Note: the PDK is modified. The flow below ran on IHP SG13G2 with a modified .lib file, in which the cells' delays, pin capacitances and power were randomly rescaled. The results are therefore not those of the original IHP SG13G2. The other PDK files (.lef, .gds, wire RC) are unchanged.

File: src/rtl/matdump_arb.sv
// Round-robin arbiter that snapshots one requester's ROWS x COLS matrix and
// streams it row-major over a valid/ready port tagged with source, row and column.
module matdump_arb #(
    parameter int NREQ  = 2,
    parameter int ROWS  = 2,
    parameter int COLS  = 2,
    parameter int WIDTH = 16,
    localparam int SW = (NREQ > 1) ? $clog2(NREQ) : 1,
    localparam int RW = $clog2(ROWS + 1),
    localparam int CW = $clog2(COLS + 1)
) (
    input  logic                                      clk,
    input  logic                                      reset,
    input  logic [NREQ-1:0]                           req_valid,
    output logic [NREQ-1:0]                           req_ready,
    input  logic [NREQ-1:0][ROWS:1][COLS:1][WIDTH-1:0] req_mat,
    output logic                                      out_valid,
    input  logic                                      out_ready,
    output logic [WIDTH-1:0]                          out_data,
    output logic [SW-1:0]                             out_src,
    output logic [RW-1:0]                             out_row,
    output logic [CW-1:0]                             out_col,
    output logic                                      out_first,
    output logic                                      out_last
);

    typedef enum logic {IDLE, STREAM} state_t;

    state_t                         state, nstate;
    logic [SW-1:0]                  ptr, gnt, nptr;
    logic                           found;
    logic                           row_end, col_end;
    logic [ROWS:1][COLS:1][WIDTH-1:0] mbuf;

    // Two passes give wrap-around priority: indices at/after ptr, then below it.
    always_comb begin
        found = 1'b0;
        gnt   = '0;
        if (state == IDLE && !reset) begin
            for (int k = 0; k < NREQ; k++) begin
                if (!found && req_valid[k] && SW'(k) >= ptr) begin
                    found = 1'b1;
                    gnt   = SW'(k);
                end
            end
            for (int k = 0; k < NREQ; k++) begin
                if (!found && req_valid[k]) begin
                    found = 1'b1;
                    gnt   = SW'(k);
                end
            end
        end
    end

    assign nptr = (gnt == SW'(NREQ - 1)) ? '0 : gnt + 1'b1;

    always_comb begin
        req_ready = '0;
        for (int k = 0; k < NREQ; k++)
            req_ready[k] = found && (gnt == SW'(k));
    end

    assign col_end   = (out_col == CW'(COLS));
    assign row_end   = (out_row == RW'(ROWS));
    assign out_valid = (state == STREAM);
    assign out_first = out_valid && (out_row == RW'(1)) && (out_col == CW'(1));
    assign out_last  = out_valid && row_end && col_end;

    always_comb begin
        out_data = '0;
        if (out_valid)
            for (int r = 1; r <= ROWS; r++)
                for (int c = 1; c <= COLS; c++)
                    if (out_row == RW'(r) && out_col == CW'(c))
                        out_data = mbuf[r][c];
    end

    always_comb begin
        nstate = state;
        case (state)
            IDLE:    if (found) nstate = STREAM;
            STREAM:  if (out_ready && out_last) nstate = IDLE;
            default: nstate = IDLE;
        endcase
    end

    always_ff @(posedge clk) begin
        if (reset) begin
            state   <= IDLE;
            ptr     <= '0;
            out_src <= '0;
            out_row <= RW'(1);
            out_col <= CW'(1);
        end else begin
            state <= nstate;
            if (found) begin
                out_src <= gnt;
                out_row <= RW'(1);
                out_col <= CW'(1);
                ptr     <= nptr;
            end else if (out_valid && out_ready) begin
                if (col_end) begin
                    out_col <= CW'(1);
                    out_row <= row_end ? RW'(1) : out_row + 1'b1;
                end else begin
                    out_col <= out_col + 1'b1;
                end
            end
        end
    end

    // Snapshot needs no reset: it is only observed after a capture.
    always_ff @(posedge clk) begin
        if (found)
            for (int k = 0; k < NREQ; k++)
                if (gnt == SW'(k))
                    mbuf <= req_mat[k];
    end

endmodule

File: config.mk
export PLATFORM = ihp-sg13g2
export DESIGN_NAME = matdump_arb
export DESIGN_NICKNAME = d
export VERILOG_FILES = /design/src/rtl/matdump_arb.sv
export SDC_FILE = /design/constraint.sdc
export NUM_CORES = 1
export LEC_CHECK = 0
export BUFFER_PORTS_ARGS = -buffer_cell sg13g2_buf_2
export CORE_MARGIN = 22
export CORE_UTILIZATION = 40
export CTS_CLUSTER_DIAMETER = 80
export DETAILED_ROUTE_END_ITERATION = 8
export LIB_FILES = /design/modified/sg13g2_stdcell_typ_1p20V_25C.lib
export PLACE_DENSITY = 0.7
export SLEW_MARGIN = 25
export SYNTH_ARGS = -nofsm -noshare
export SYNTH_HDL_FRONTEND = slang
export SYNTH_SLANG_ARGS = --single-unit
File: constraint.sdc
create_clock -name clk -period 1.1 [get_ports clk]
set_input_delay 0.055 -clock clk [delete_from_list [all_inputs] [get_ports clk]]
set_output_delay 0.055 -clock clk [all_outputs]
set_load 0.02 [all_outputs]
File: ihp-sg13g2_excerpts/config.mk
# Excerpt of ihp-sg13g2/config.mk
# The design's config.mk overrides what is set with ?=.
export DONT_USE_CELLS += \
sg13g2_lgcp_1 \
sg13g2_sighold \
sg13g2_slgcp_1 \
sg13g2_dfrbp_2
export CORE_MARGIN ?= 17.5
export PLACE_DENSITY ?= 0.65
export MIN_ROUTING_LAYER    ?= Metal2
export MAX_ROUTING_LAYER    ?= Metal5
File: ihp-sg13g2_excerpts/tech.lef
# Excerpt of ihp-sg13g2/lef/sg13g2_tech.lef
LAYER Metal2
  TYPE ROUTING ;
  DIRECTION VERTICAL ;
  PITCH 0.48 ;
  WIDTH 0.20 ;
END Metal2
LAYER Metal3
  TYPE ROUTING ;
  DIRECTION HORIZONTAL ;
  PITCH 0.42 ;
  WIDTH 0.20 ;
END Metal3
LAYER Metal4
  TYPE ROUTING ;
  DIRECTION VERTICAL ;
  PITCH 0.48 ;
  WIDTH 0.20 ;
END Metal4
LAYER Metal5
  TYPE ROUTING ;
  DIRECTION HORIZONTAL ;
  PITCH 0.42 ;
  WIDTH 0.20 ;
END Metal5
# Excerpt of ihp-sg13g2/lef/sg13g2_stdcell.lef
SITE CoreSite
  CLASS CORE ;
  SIZE 0.48 BY 3.78 ;
END CoreSite
File: ihp-sg13g2_excerpts/setRC.tcl
# Excerpt of ihp-sg13g2/setRC.tcl
# Resistance in kohm and capacitance in pF, per um of wire. Final timing uses extracted values instead.
set_layer_rc -layer Metal2 -resistance 2.53519E-03 -capacitance 1.69121E-04
set_layer_rc -layer Metal3 -resistance 1.54329E-03 -capacitance 1.82832E-04
set_layer_rc -layer Metal4 -resistance 6.31424E-04 -capacitance 1.66454E-04
set_layer_rc -layer Metal5 -resistance 6.84051E-04 -capacitance 8.57431E-05
set_wire_rc -signal -resistance 2.07259E-03 -capacitance 1.73072E-04
set_wire_rc -clock -resistance 2.48603E-03 -capacitance 1.44812E-04
File: ihp-sg13g2_excerpts/modified/cells.lib
/* Modified .lib (not the original IHP SG13G2 values) */
/* An excerpt, not the whole library; the values are the modified ones that the flow read. It holds,
   for a selection of cell families, the type with the most total area after synthesis (run 1). Some
   cells of the worst setup path after synthesis (run 1) are included. Delay tables are given for
   some arcs of that path, cut to the rows and columns near its slews and loads. The other tables
   are samples, cut to their first index points. Other cells, attributes and tables are omitted. */
/* /design/modified/sg13g2_stdcell_typ_1p20V_25C.lib (modified) */
library (sg13g2_stdcell_typ_1p20V_25C) {
  delay_model : table_lookup;
  capacitive_load_unit (1,pf);
  leakage_power_unit : "1pW";
  time_unit : "1ns";
  voltage_unit : "1V";
  nom_voltage : 1.2;
  power_lut_template (POWER_7x7ds1) {
    variable_1 : input_transition_time;
    variable_2 : total_output_net_capacitance;
  }
  lu_table_template (TIMING_DELAY_7x7ds1) {
    variable_1 : input_net_transition;
    variable_2 : total_output_net_capacitance;
  }
  power_lut_template (passive_POWER_7x1ds1) {
    variable_1 : input_transition_time;
  }
  cell (sg13g2_a21oi_1) {
    area : 9.072;
    pin (Y) {
      direction : "output";
      function : "!((A1*A2)+B1)";
      max_capacitance : 0.3;
      timing () {
        related_pin : "A2";
        timing_sense : negative_unate;
        timing_type : combinational;
        cell_rise (TIMING_DELAY_7x7ds1) {
          index_1 ("0.0186, 0.0966, 0.174");
          index_2 ("0.001, 0.0234, 0.039");
          values ( \
            "0.0445059, 0.151025, 0.224206", \
            "0.0673308, 0.177906, 0.251201", \
            "0.0811102, 0.200456, 0.274456" \
          );
        }
      }
    }
    pin (A1) {
      direction : "input";
      capacitance : 0.00343587;
    }
    pin (A2) {
      direction : "input";
      capacitance : 0.00347642;
    }
    pin (B1) {
      direction : "input";
      capacitance : 0.00328125;
    }
  }
  cell (sg13g2_a22oi_1) {
    area : 10.8486;
    cell_leakage_power : 173.581;
    pin (Y) {
      direction : "output";
      function : "!((A1*A2)+(B1*B2))";
      max_capacitance : 0.3;
      internal_power () {
        related_pin : "B2";
        rise_power (POWER_7x7ds1) {
          index_1 ("0.0186, 0.0966");
          index_2 ("0.001, 0.0234");
          values ( \
            "0.00374657, 0.00410035", \
            "0.00336317, 0.00377297" \
          );
        }
      }
    }
    pin (A1) {
      direction : "input";
      capacitance : 0.00353812;
    }
    pin (A2) {
      direction : "input";
      capacitance : 0.00352909;
    }
    pin (B1) {
      direction : "input";
      capacitance : 0.00346317;
    }
    pin (B2) {
      direction : "input";
      capacitance : 0.00343754;
    }
  }
  cell (sg13g2_and2_1) {
    area : 9.072;
    cell_leakage_power : 202.287;
    pin (X) {
      direction : "output";
      function : "(A*B)";
      max_capacitance : 0.3;
      timing () {
        related_pin : "A";
        timing_sense : positive_unate;
        timing_type : combinational;
        cell_rise (TIMING_DELAY_7x7ds1) {
          index_1 ("0.0186, 0.0966, 0.174");
          index_2 ("0.001, 0.0234");
          values ( \
            "0.0596677, 0.121574", \
            "0.0886385, 0.151421", \
            "0.10765, 0.171176" \
          );
        }
      }
    }
    pin (A) {
      direction : "input";
      capacitance : 0.00239001;
    }
    pin (B) {
      direction : "input";
      capacitance : 0.00238395;
    }
  }
  cell (sg13g2_buf_2) {
    area : 9.072;
    cell_leakage_power : 288.657;
    pin (X) {
      direction : "output";
      function : "A";
      max_capacitance : 0.6;
    }
    pin (A) {
      direction : "input";
      capacitance : 0.00288119;
    }
  }
  cell (sg13g2_buf_8) {
    area : 23.5872;
    pin (X) {
      direction : "output";
      function : "A";
      max_capacitance : 2.4;
      timing () {
        related_pin : "A";
        timing_sense : positive_unate;
        timing_type : combinational;
        cell_rise (TIMING_DELAY_7x7ds1) {
          index_1 ("0.174, 0.3294, 0.6408");
          index_2 ("0.001, 0.1872, 0.312");
          values ( \
            "0.1029, 0.169003, 0.206956", \
            "0.133844, 0.20383, 0.241475", \
            "0.176509, 0.254808, 0.291842" \
          );
        }
      }
    }
    pin (A) {
      direction : "input";
      capacitance : 0.00942236;
    }
  }
  cell (sg13g2_dfrbpq_1) {
    area : 48.9888;
    cell_leakage_power : 770.879;
    pin (Q) {
      direction : "output";
      function : "IQ";
      max_capacitance : 0.3;
      timing () {
        related_pin : "CLK";
        timing_sense : non_unate;
        timing_type : rising_edge;
        cell_rise (TIMING_DELAY_7x7ds1) {
          index_1 ("0.0186, 0.0966, 0.174");
          index_2 ("0.039, 0.0648");
          values ( \
            "0.28871, 0.367049", \
            "0.330416, 0.408364", \
            "0.358251, 0.436187" \
          );
        }
      }
    }
    pin (CLK) {
      direction : "input";
      capacitance : 0.0026312;
      internal_power () {
        rise_power (passive_POWER_7x1ds1) {
          index_1 ("0.0186, 0.0966, 0.174");
          values ( \
            "0.0115991, 0.0111935, 0.0112212" \
          );
        }
      }
    }
    pin (D) {
      direction : "input";
      capacitance : 0.00134864;
    }
    pin (RESET_B) {
      direction : "input";
      capacitance : 0.00483233;
    }
    ff (IQ,IQN) {
      clear : "RESET_B'";
      clocked_on : "CLK";
      next_state : "D";
    }
  }
  cell (sg13g2_inv_1) {
    area : 5.4432;
    cell_leakage_power : 129.157;
    pin (Y) {
      direction : "output";
      function : "!(A)";
      max_capacitance : 0.3;
    }
    pin (A) {
      direction : "input";
      capacitance : 0.00321154;
    }
  }
  cell (sg13g2_inv_4) {
    area : 10.8864;
    pin (Y) {
      direction : "output";
      function : "!(A)";
      max_capacitance : 1.2;
      timing () {
        related_pin : "A";
        timing_sense : negative_unate;
        timing_type : combinational;
        cell_fall (TIMING_DELAY_7x7ds1) {
          index_1 ("0.174, 0.3294, 0.6408");
          index_2 ("0.001, 0.0936");
          values ( \
            "0.0335445, 0.127367", \
            "0.041878, 0.170062", \
            "0.0531645, 0.232985" \
          );
        }
      }
    }
    pin (A) {
      direction : "input";
      capacitance : 0.0125676;
    }
  }
  cell (sg13g2_mux2_2) {
    area : 19.9584;
    cell_leakage_power : 312.385;
    pin (X) {
      direction : "output";
      function : "(!S*A0)+(S*A1)";
      max_capacitance : 0.6;
      timing () {
        related_pin : "A0";
        timing_sense : positive_unate;
        timing_type : combinational;
        cell_rise (TIMING_DELAY_7x7ds1) {
          index_1 ("0.0186, 0.0966, 0.174");
          index_2 ("0.001, 0.0468");
          values ( \
            "0.115215, 0.214735", \
            "0.163442, 0.263535", \
            "0.198478, 0.300673" \
          );
        }
      }
    }
    pin (A0) {
      direction : "input";
      capacitance : 0.00285524;
    }
    pin (A1) {
      direction : "input";
      capacitance : 0.00296153;
    }
    pin (S) {
      direction : "input";
      capacitance : 0.00519345;
    }
  }
  cell (sg13g2_nand2_1) {
    area : 7.2576;
    cell_leakage_power : 142.18;
    pin (Y) {
      direction : "output";
      function : "!(A*B)";
      max_capacitance : 0.3;
      timing () {
        related_pin : "A";
        timing_sense : negative_unate;
        timing_type : combinational;
        cell_rise (TIMING_DELAY_7x7ds1) {
          index_1 ("0.0186, 0.0966, 0.174");
          index_2 ("0.001, 0.0234, 0.039");
          values ( \
            "0.0215821, 0.0825173, 0.123591", \
            "0.0415203, 0.123037, 0.165576", \
            "0.0514703, 0.155143, 0.202762" \
          );
        }
      }
    }
    pin (A) {
      direction : "input";
      capacitance : 0.00331882;
    }
    pin (B) {
      direction : "input";
      capacitance : 0.00342484;
    }
  }
  cell (sg13g2_nor2_1) {
    area : 7.2576;
    cell_leakage_power : 167.505;
    pin (Y) {
      direction : "output";
      function : "!(A+B)";
      max_capacitance : 0.3;
    }
    pin (A) {
      direction : "input";
      capacitance : 0.00377044;
    }
    pin (B) {
      direction : "input";
      capacitance : 0.00361963;
    }
  }
  cell (sg13g2_nor4_2) {
    area : 21.7728;
    pin (Y) {
      direction : "output";
      function : "!(A+B+C+D)";
      max_capacitance : 0.6;
      timing () {
        related_pin : "C";
        timing_sense : negative_unate;
        timing_type : combinational;
        cell_rise (TIMING_DELAY_7x7ds1) {
          index_1 ("0.0186, 0.0966");
          index_2 ("0.001, 0.0468, 0.078");
          values ( \
            "0.0988088, 0.395826, 0.595024", \
            "0.124378, 0.424039, 0.623839" \
          );
        }
      }
    }
    pin (A) {
      direction : "input";
      capacitance : 0.00714101;
    }
    pin (B) {
      direction : "input";
      capacitance : 0.00708928;
    }
    pin (C) {
      direction : "input";
      capacitance : 0.00703335;
    }
    pin (D) {
      direction : "input";
      capacitance : 0.00686212;
    }
  }
  cell (sg13g2_o21ai_1) {
    area : 9.072;
    cell_leakage_power : 219.087;
    pin (Y) {
      direction : "output";
      function : "!((A1+A2)*B1)";
      max_capacitance : 0.3;
      timing () {
        related_pin : "A1";
        timing_sense : negative_unate;
        timing_type : combinational;
        cell_rise (TIMING_DELAY_7x7ds1) {
          index_1 ("0.0186, 0.0966, 0.174");
          index_2 ("0.001, 0.0234, 0.039");
          values ( \
            "0.0735256, 0.24599, 0.364082", \
            "0.104883, 0.281635, 0.400039", \
            "0.125272, 0.312142, 0.430979" \
          );
        }
      }
      internal_power () {
        related_pin : "B1";
        rise_power (POWER_7x7ds1) {
          index_1 ("0.0186, 0.0966");
          index_2 ("0.001, 0.0234, 0.039");
          values ( \
            "0.00276182, 0.00359934, 0.00358691", \
            "0.00251171, 0.00321443, 0.00327798" \
          );
        }
      }
    }
    pin (A1) {
      direction : "input";
      capacitance : 0.00418072;
    }
    pin (A2) {
      direction : "input";
      capacitance : 0.00414234;
    }
    pin (B1) {
      direction : "input";
      capacitance : 0.00397994;
    }
  }
  cell (sg13g2_or2_1) {
    area : 9.072;
    cell_leakage_power : 156.257;
    pin (X) {
      direction : "output";
      function : "(A+B)";
      max_capacitance : 0.3;
      timing () {
        related_pin : "A";
        timing_sense : positive_unate;
        timing_type : combinational;
        cell_rise (TIMING_DELAY_7x7ds1) {
          index_1 ("0.0186, 0.0966, 0.174");
          index_2 ("0.001, 0.0234");
          values ( \
            "0.0450934, 0.0978728", \
            "0.0748243, 0.128022", \
            "0.0939976, 0.147891" \
          );
        }
      }
    }
    pin (A) {
      direction : "input";
      capacitance : 0.00249344;
    }
    pin (B) {
      direction : "input";
      capacitance : 0.00232009;
    }
  }
  cell (sg13g2_tiehi) {
    area : 7.2576;
    cell_leakage_power : 125.423;
    pin (L_HI) {
      direction : "output";
      function : "1";
    }
  }
  cell (sg13g2_xnor2_1) {
    area : 14.5152;
    cell_leakage_power : 346.685;
    pin (Y) {
      direction : "output";
      function : "!(A^B)";
      max_capacitance : 0.3;
      timing () {
        related_pin : "A";
        timing_sense : non_unate;
        timing_type : combinational;
        cell_rise (TIMING_DELAY_7x7ds1) {
          index_1 ("0.0186, 0.0966, 0.174");
          index_2 ("0.001, 0.0234");
          values ( \
            "0.0603797, 0.206921", \
            "0.090951, 0.242627", \
            "0.109942, 0.273467" \
          );
        }
      }
    }
    pin (A) {
      direction : "input";
      capacitance : 0.00725211;
    }
    pin (B) {
      direction : "input";
      capacitance : 0.00656392;
    }
  }
}
Results with the modified .lib:
# The excerpt's cells in the synthesized netlist (run 1)
# synth_cell_usage
cell	n	total_area_um2
dfrbpq_1	71	3478.2
a22oi_1	79	857.0
o21ai_1	55	499.0
a21oi_1	44	399.2
inv_1	49	266.7
nand2_1	31	225.0
nor2_1	21	152.4
buf_2	15	136.1
nor4_2	3	65.3
and2_1	5	45.4
xnor2_1	2	29.0
buf_8	1	23.6
mux2_2	1	20.0
inv_4	1	10.9
or2_1	1	9.1
tiehi	1	7.3
types not in the excerpt (12)	30	281.2
total	410	6505.3

# Worst setup path after synthesis (run 1), arc by arc
# OpenSTA, ideal clock, no wires.
# synth_launch
kind	register to output
launch_clock_arrival_ns	0.0000
# synth_path_arcs
cell	pins	edge_in_out	input_slew_ns	fanout	output_load_pF	arc_delay_ns	t_out_ns
dfrbpq_1	CLK->Q	rise->rise	0.0000	6	0.0502	0.3127	0.3127
inv_4	A->Y	rise->fall	0.2292	2	0.0140	0.0514	0.3641
nor4_2	C->Y	fall->rise	0.0393	9	0.0382	0.3475	0.7116
buf_8	A->X	rise->rise	0.4056	10	0.0347	0.1573	0.8689
a22oi_1	A2->Y	rise->fall	0.0410	1	0.0034	0.0547	0.9236
a21oi_1	A2->Y	fall->rise	0.0409	1	0.0200	0.1424	1.0660
# synth_path_end
arrival_ns	1.0660
required_time_ns	1.0450
path_slack_ns	-0.0210

Results with the modified .lib:
==> flow_summary.json, run 1 <==
{
  "grtUsageTotal_pct": 11.1,
  "grt_pass1_wl_um": 35000,
  "fp-row-count": 33,
  "dp.cells": 663,
  "crit_buf_inv": 3,
  "synth_top_area_cell": "dfrbpq_1",
  "synth_compound_area_share_pct": 27.0,
  "required_ps": 1040,
  "worst_pin_slew_ps": 199,
  "slowest_stage": "dfrbpq_2",
  "cp.arrival_ps": 1250,
  "drtIter0Drc": 253,
  "drc": 0,
  "wire_per_inst_um": 28.9,
  "synth.area.top_cells": "dfrbpq_1, a22oi_1, o21ai_1, a21oi_1, inv_1",
  "pwr-share-comb_pct": 20.6,
  "placed_area_mm2": 0.00870,
  "synth_warnings": 1,
  "fin_ws_ps": -202,
  "setup_viol": 18,
  "cts_tree": "built",
  "muxShareOfSynthArea_pct": 0.586,
  "worstHoldPathCells": 3,
  "core-area_mm2": 0.0159,
  "die_area_mm2": 0.0294,
  "slew_viol_final": 0,
  "multi_input_area_mm2": 0.00245,
  "clk_latency_ps": 290,
  "slew_headroom_pct": 92.1,
  "grt_pass1_vias": 4689,
  "p_per_area_mw_per_mm2": 714,
  "n_tap_cell": 0,
  "boundaryPins": 159,
  "place_hpwl_um": 15700,
  "path_cells": "buf_4 -> nor4_2 -> buf_4 -> a22oi_1 -> a21oi_1 -> buf_2",
  "ant_nets": 0,
  "critPathKind": "reg2out",
  "gp_congestion": 0.581,
  "crit_family": "buffers and inverters",
  "io_buffers": 158,
  "cts_root_buffer": "buf_4",
  "crit_fanout": 8,
  "initial_core_util_pct": 41.0,
  "path_clk_slew_ps": 30,
  "cts.sinks": 71,
  "rsz0062_at_grt": "yes",
  "synth_top_area_share_pct": 53.5,
  "syn_area_mm2": 0.00651,
  "synth_cell_types": 28,
  "r2r-start": "out_valid",
  "max_cap_violations": 0,
  "n_antenna_cell": 0,
  "p_int_mw": 6.63,
  "wl_um": 24500,
  "violations": "max-fanout violations, negative setup slack",
  "seq_power_share_pct": 55.6,
  "hold_viol_final": 0,
  "peakVddDrop_mv": 22.0,
  "grt_overflow_total": 0,
  "die_x_um": 172,
  "area_growth_syn_to_layout_pct": 81.6,
  "clock_power_share_pct": 23.7,
  "drive_above_1_share_pct": 29.6,
  "end_kind": "output port",
  "antenna_found_initial": 0,
  "power_mw": 8.44,
  "grt_max_degree": 17,
  "drt-pass1-iter-count": 4,
  "final_common_cell": "buf_2",
  "dr_total_vias": 4802,
  "reg2reg_setup_slack_ps": 40,
  "reg2reg_depth": 8,
  "post-route-period-util_pct": 118,
  "die_h_um": 172,
  "finalNonFillerCells": 850,
  "dp_slack_ps": -54.9,
  "p_sw_mw": 1.81,
  "holdWs_ps": 11.3,
  "fin_crit_ps": 1300,
  "drv_fanout": 1,
  "fill_cells": 647,
  "cp_common_cell": "buf_4",
  "synth_area_per_cell_um2": 15.9,
  "ff_latch_area_mm2": 0.00349,
  "clock_path_buffers": 2,
  "fmax_mhz": 768,
  "hold_end": "mbuf[9]",
  "tns_ps": -2740,
  "mostFrequentLayoutCells": "buf_2, dlygate4sd3_1, a22oi_1",
  "slowest_delay_ps": 230,
  "hold_path_startpoint": "req_mat[9]",
  "h-tree-depth": 4,
  "cellLeakagePower_nw": 709,
  "yosys.area_share.xor_xnor_pct": 0.446,
  "skew_ps": 3.06,
  "sw_frac_of_total_pct": 21.4,
  "holdCritPathClass": "in2reg",
  "outcome": "complete, but fails checks",
  "r2r_end": "out_src",
  "start_kind": "flip-flop",
  "viasPerCell": 5.65,
  "design_area_mm2": 0.0118,
  "synth_simple_gate_area_share_pct": 9.34,
  "nets": 970,
  "synth-main-ff-cell": "dfrbpq_1",
  "synth_comb_area_leader": "compound AO/OA/AOI/OAI gates",
  "ys_seq_area_share_pct": 53.5,
  "syn_inst": 410,
  "cts_buffers": 17,
  "yosys_register_bits": 71,
  "post-route-util_pct": 74.5
}
==> power by group through the flow <==
stage               combinational (mW)  clock, mW  sequential (mW)
floorplan                        0.810          0             4.63
global placement                  1.27          0             4.70
detailed placement                1.29          0             4.71
CTS                               1.63       2.03             4.69
global route                      1.88       2.13             4.74
finish                            1.74       2.00             4.70
==> worst max-delay path by stage <==
| stage | start | end | slack, ps | cells past startpoint |
|---|---|---|---|---|
| after floorplan | out_col[1] | out_data[10] | 9 | 5 |
| after global placement | out_col[1] | out_data[7] | -40 | 6 |
| after detailed placement | out_col[0] | out_data[5] | -50 | 6 |
| after CTS | out_col[1] | out_data[15] | -170 | 7 |
| after global routing | out_col[1] | out_data[0] | -270 | 7 |
| final | out_col[1] | out_data[3] | -200 | 6 |
==> synth_stat cells, drive strengths merged (2+ instances only) <==
master / n
a22oi: 79
dfrbpq: 71
o21ai: 55
inv: 53
a21oi: 44
buf: 31
nand2: 31
nor2: 22
and2: 5
nand2b: 3
nor2b: 3
nor4: 3
mux2: 2
xnor2: 2
==> worst register-to-register path, stage by stage, from the launching register on <==
cell      delay (ps)
dfrbpq_2         200
nor2_2            70
buf_2             80
nor2b_2          150
buf_2            110
buf_1             60
buf_1            100
nor2_1            60
nor3_1            80
==> routing by layer <==
metal / vias up / GRT usage [%] / wire, um
Metal1: 2299 / - / -
Metal2: 2218 / 29.4 / 12500
Metal3: 281 / 15.1 / 9650
Metal4: 4 / 2.04 / 2400
Metal5: - / 0 / 13
==> flip-flops by register name (all words and copies together) (netlist names) <==
signal     count
mbuf          64
out_col        2
out_row        2
out_src        1
out_valid      1
ptr            1
==> final cells by class <==
type,count,area share (%)
multi-input combinational,254,20.8
timing repair buffer,369,38.4
sequential,71,29.5
tie,71,4.36
inverter,53,2.55
clock buffer,32,4.38
==> cells by family (layout without fill, tap and decap cells) <==
family / after synthesis / count (layout)
mux: 2 / 2
other cells: 1 / 71
xor+xnor: 2 / 2
compound gates: 178 / 178
simple gates: 72 / 72
flops: 71 / 71
buf+inv: 84 / 454
==> repair_timing <==
| item | CTS | global route |
|---|---|---|
| pin swaps | 16 | 16 |
| resized for setup | 35 | 22 |
| endpoints found under the hold margin | 67 | 0 |
| setup endpoints to repair | 19 | 44 |
| hold buffers | 123 | 0 |
| setup buffers | 18 | 14 |
No activity file was read; power rests on OpenSTA's default activity.
==> inputs of run 2 (changes only) <==
--- a/config.mk
+++ b/config.mk
@@ -5,13 +5,14 @@
 export SDC_FILE = /design/constraint.sdc
 export NUM_CORES = 1
 export LEC_CHECK = 0
+export ABC_AREA = 1
 export BUFFER_PORTS_ARGS = -buffer_cell sg13g2_buf_2
 export CORE_MARGIN = 22
 export CORE_UTILIZATION = 40
 export CTS_CLUSTER_DIAMETER = 80
 export DETAILED_ROUTE_END_ITERATION = 8
 export LIB_FILES = /design/modified/sg13g2_stdcell_typ_1p20V_25C.lib
-export PLACE_DENSITY = 0.7
+export PLACE_DENSITY = 0.68
 export SLEW_MARGIN = 25
 export SYNTH_ARGS = -nofsm -noshare
 export SYNTH_HDL_FRONTEND = slang
Results with the modified .lib:
==> flow_summary.json, run 2 <==
{
  "outcome": "complete, but fails checks",
  "violations": "max-fanout violations, negative setup slack",
  "dp_slack_ps": -75.8,
  "worst_pin_slew_ps": 178,
  "cts_buffers": 17,
  "initial_core_util_pct": 40.6,
  "setup_viol": 17,
  "io_buffers": 158,
  "ant_nets": 0,
  "grt_pass1_vias": 5288,
  "dr_total_vias": 5249,
  "synth.area.top_cells": "dfrbpq_1, nand2_1, nand3_1, a21oi_1, a22oi_1",
  "cts.sinks": 71,
  "wire_per_inst_um": 25.8,
  "path_clk_slew_ps": 30,
  "post-route-period-util_pct": 119,
  "place_hpwl_um": 17100,
  "reg2reg_setup_slack_ps": 60,
  "max_cap_violations": 0,
  "grt_max_degree": 17,
  "slew_viol_final": 0,
  "synth_warnings": 1,
  "die_x_um": 182,
  "final_common_cell": "buf_2",
  "yosys_register_bits": 71,
  "nets": 1123,
  "critPathKind": "reg2out",
  "wl_metal2_um": 14300,
  "ys_seq_area_share_pct": 45.8,
  "wl_metal3_um": 9720,
  "boundaryPins": 159,
  "skew_ps": 4.85,
  "biggestRegsByFlops": "mbuf (64), out_col (2), out_row (2)",
  "largest_reg_flops": 64,
  "gp_congestion": 0.593,
  "hold_viol_final": 0,
  "clk_latency_ps": 300,
  "fin_ws_ps": -208,
  "drt-pass1-iter-count": 4,
  "synth_top_area_share_pct": 45.8,
  "n_tap_cell": 0,
  "finalNonFillerCells": 997,
  "drtIter0Drc": 266,
  "holdCritPathClass": "in2reg",
  "die_area_mm2": 0.0331,
  "top_register": "mbuf",
  "core-area_mm2": 0.0187,
  "grt_pass1_wl_um": 37900,
  "yosysMostFrequentCell": "nand2_1",
  "synth_cell_types": 20,
  "antenna_found_initial": 0,
  "mostFrequentLayoutCells": "buf_2, nand2_1, dlygate4sd3_1",
  "syn_inst": 555,
  "synth_area_per_cell_um2": 13.7,
  "dp.cells": 821,
  "h-tree-depth": 4,
  "start_kind": "flip-flop",
  "syn_area_mm2": 0.00760,
  "fmax_mhz": 765,
  "peakVddDrop_mv": 11.0,
  "grt_overflow_total": 0,
  "wl_metal4_um": 1720,
  "clock_path_buffers": 2,
  "fp-row-count": 36,
  "cts_root_buffer": "buf_4",
  "required_ps": 1040,
  "post-route-util_pct": 70.4,
  "grtUsageTotal_pct": 10.3,
  "drive_above_1_share_pct": 29.0,
  "n_antenna_cell": 0,
  "wl_um": 25700,
  "p_per_area_mw_per_mm2": 602,
  "synth_top_area_cell": "dfrbpq_1",
  "cts_tree": "built",
  "rsz0062_at_grt": "yes",
  "ys_top_cells_by_count": "nand2_1, dfrbpq_1, nand3_1",
  "slew_headroom_pct": 92.9,
  "fin_crit_ps": 1310,
  "synth-main-ff-cell": "dfrbpq_1",
  "end_kind": "output port",
  "die_h_um": 182,
  "cellLeakagePower_nw": 921,
  "power_mw": 7.95,
  "area_growth_syn_to_layout_pct": 73.7,
  "crit_fanout": 7,
  "cp.arrival_ps": 1250,
  "drc": 0,
  "drv_fanout": 1,
  "viasPerCell": 5.26
}
run 2: cell types whose count changed in the layout (fill, tap and decap cells not counted), moves of 5 or more:
cell,before,now
nor2_1,21,10
buf_1,50,39
nor2_2,1,6
a21oi_2,2,13
nand2_2,0,9
inv_2,4,10
nand2b_1,3,19
nand3_1,1,65
nand2_1,31,173
buf_16,0,6
buf_8,38,47
o21ai_1,55,0
a22oi_1,79,37
run 2: through the flow:
stage / TNS, ps / area, um^2 / hold WS [ps]
floorplan: 0 / 8110 / 107
global placement: 0 / 9640 / 201
detailed placement: -472 / 9650 / 207
CTS: -2100 / 12800 / 0.0191
global route: -3580 / 13200 / 1.61
finish: -2300 / 13200 / 15.0
run 2: final timing paths:
kind                  endpoint  depth (start not counted)   startpoint
setup reg to reg       mbuf[3]                          9    out_valid
hold / removal        mbuf[51]                          5  req_mat[51]
hold reg to reg       mbuf[50]                          2     mbuf[50]
setup / recovery  out_data[14]                          8   out_row[1]
run 2: where the power goes:
part	internal, mW	switching [mW]
combinational	0.890	0.672
sequential	4.23	0.213
clock	1.20	0.740
run 2: cell type report:
| type | count | area (um^2) |
|---|---|---|
| inverters | 63 | 367 |
| tie cells | 71 | 515 |
| fillers | 844 | 5540 |
| clock buffers | 26 | 474 |
| multi-input cells | 382 | 3310 |
| repair buffers | 384 | 5050 |
| flip-flops and latches | 71 | 3490 |
run 2: metal layers:
metal	global-route usage (%)	vias up	part of all wire [%]
Metal1	-	2662	-
Metal2	28.0	2349	56
Metal3	14.2	238	38
Metal4	0.899	0	6.7
Metal5	0	-	0
run 2: repair_timing:
item,CTS,global route
resized for setup,72,52
pin swaps,25,27
setup buffers,19,5
hold endpoints to repair,65,3
setup endpoints to repair,28,45
hold buffers,122,4
run 2: worst max-delay path, stage by stage, from the launching register on:
cell      delay, ps
dfrbpq_2        200
buf_2            70
nor2_2          120
buf_4           130
nand3_1          90
nand2_1          60
inv_1            40
a21oi_1         100
buf_2           130
run 2: logic make-up (layout without fill, tap and decap cells):
group / Yosys count / after routing / synth area share, %
AND/OR/NAND/NOR: 285 / 285 / 29.7
flip-flops: 71 / 71 / 45.8
other: 1 / 71 / 0.0955
buffers and inverters: 101 / 473 / 11.9
XOR/XNOR: 1 / 1 / 0.191
AO/OA/AOI/OAI: 96 / 96 / 12.4
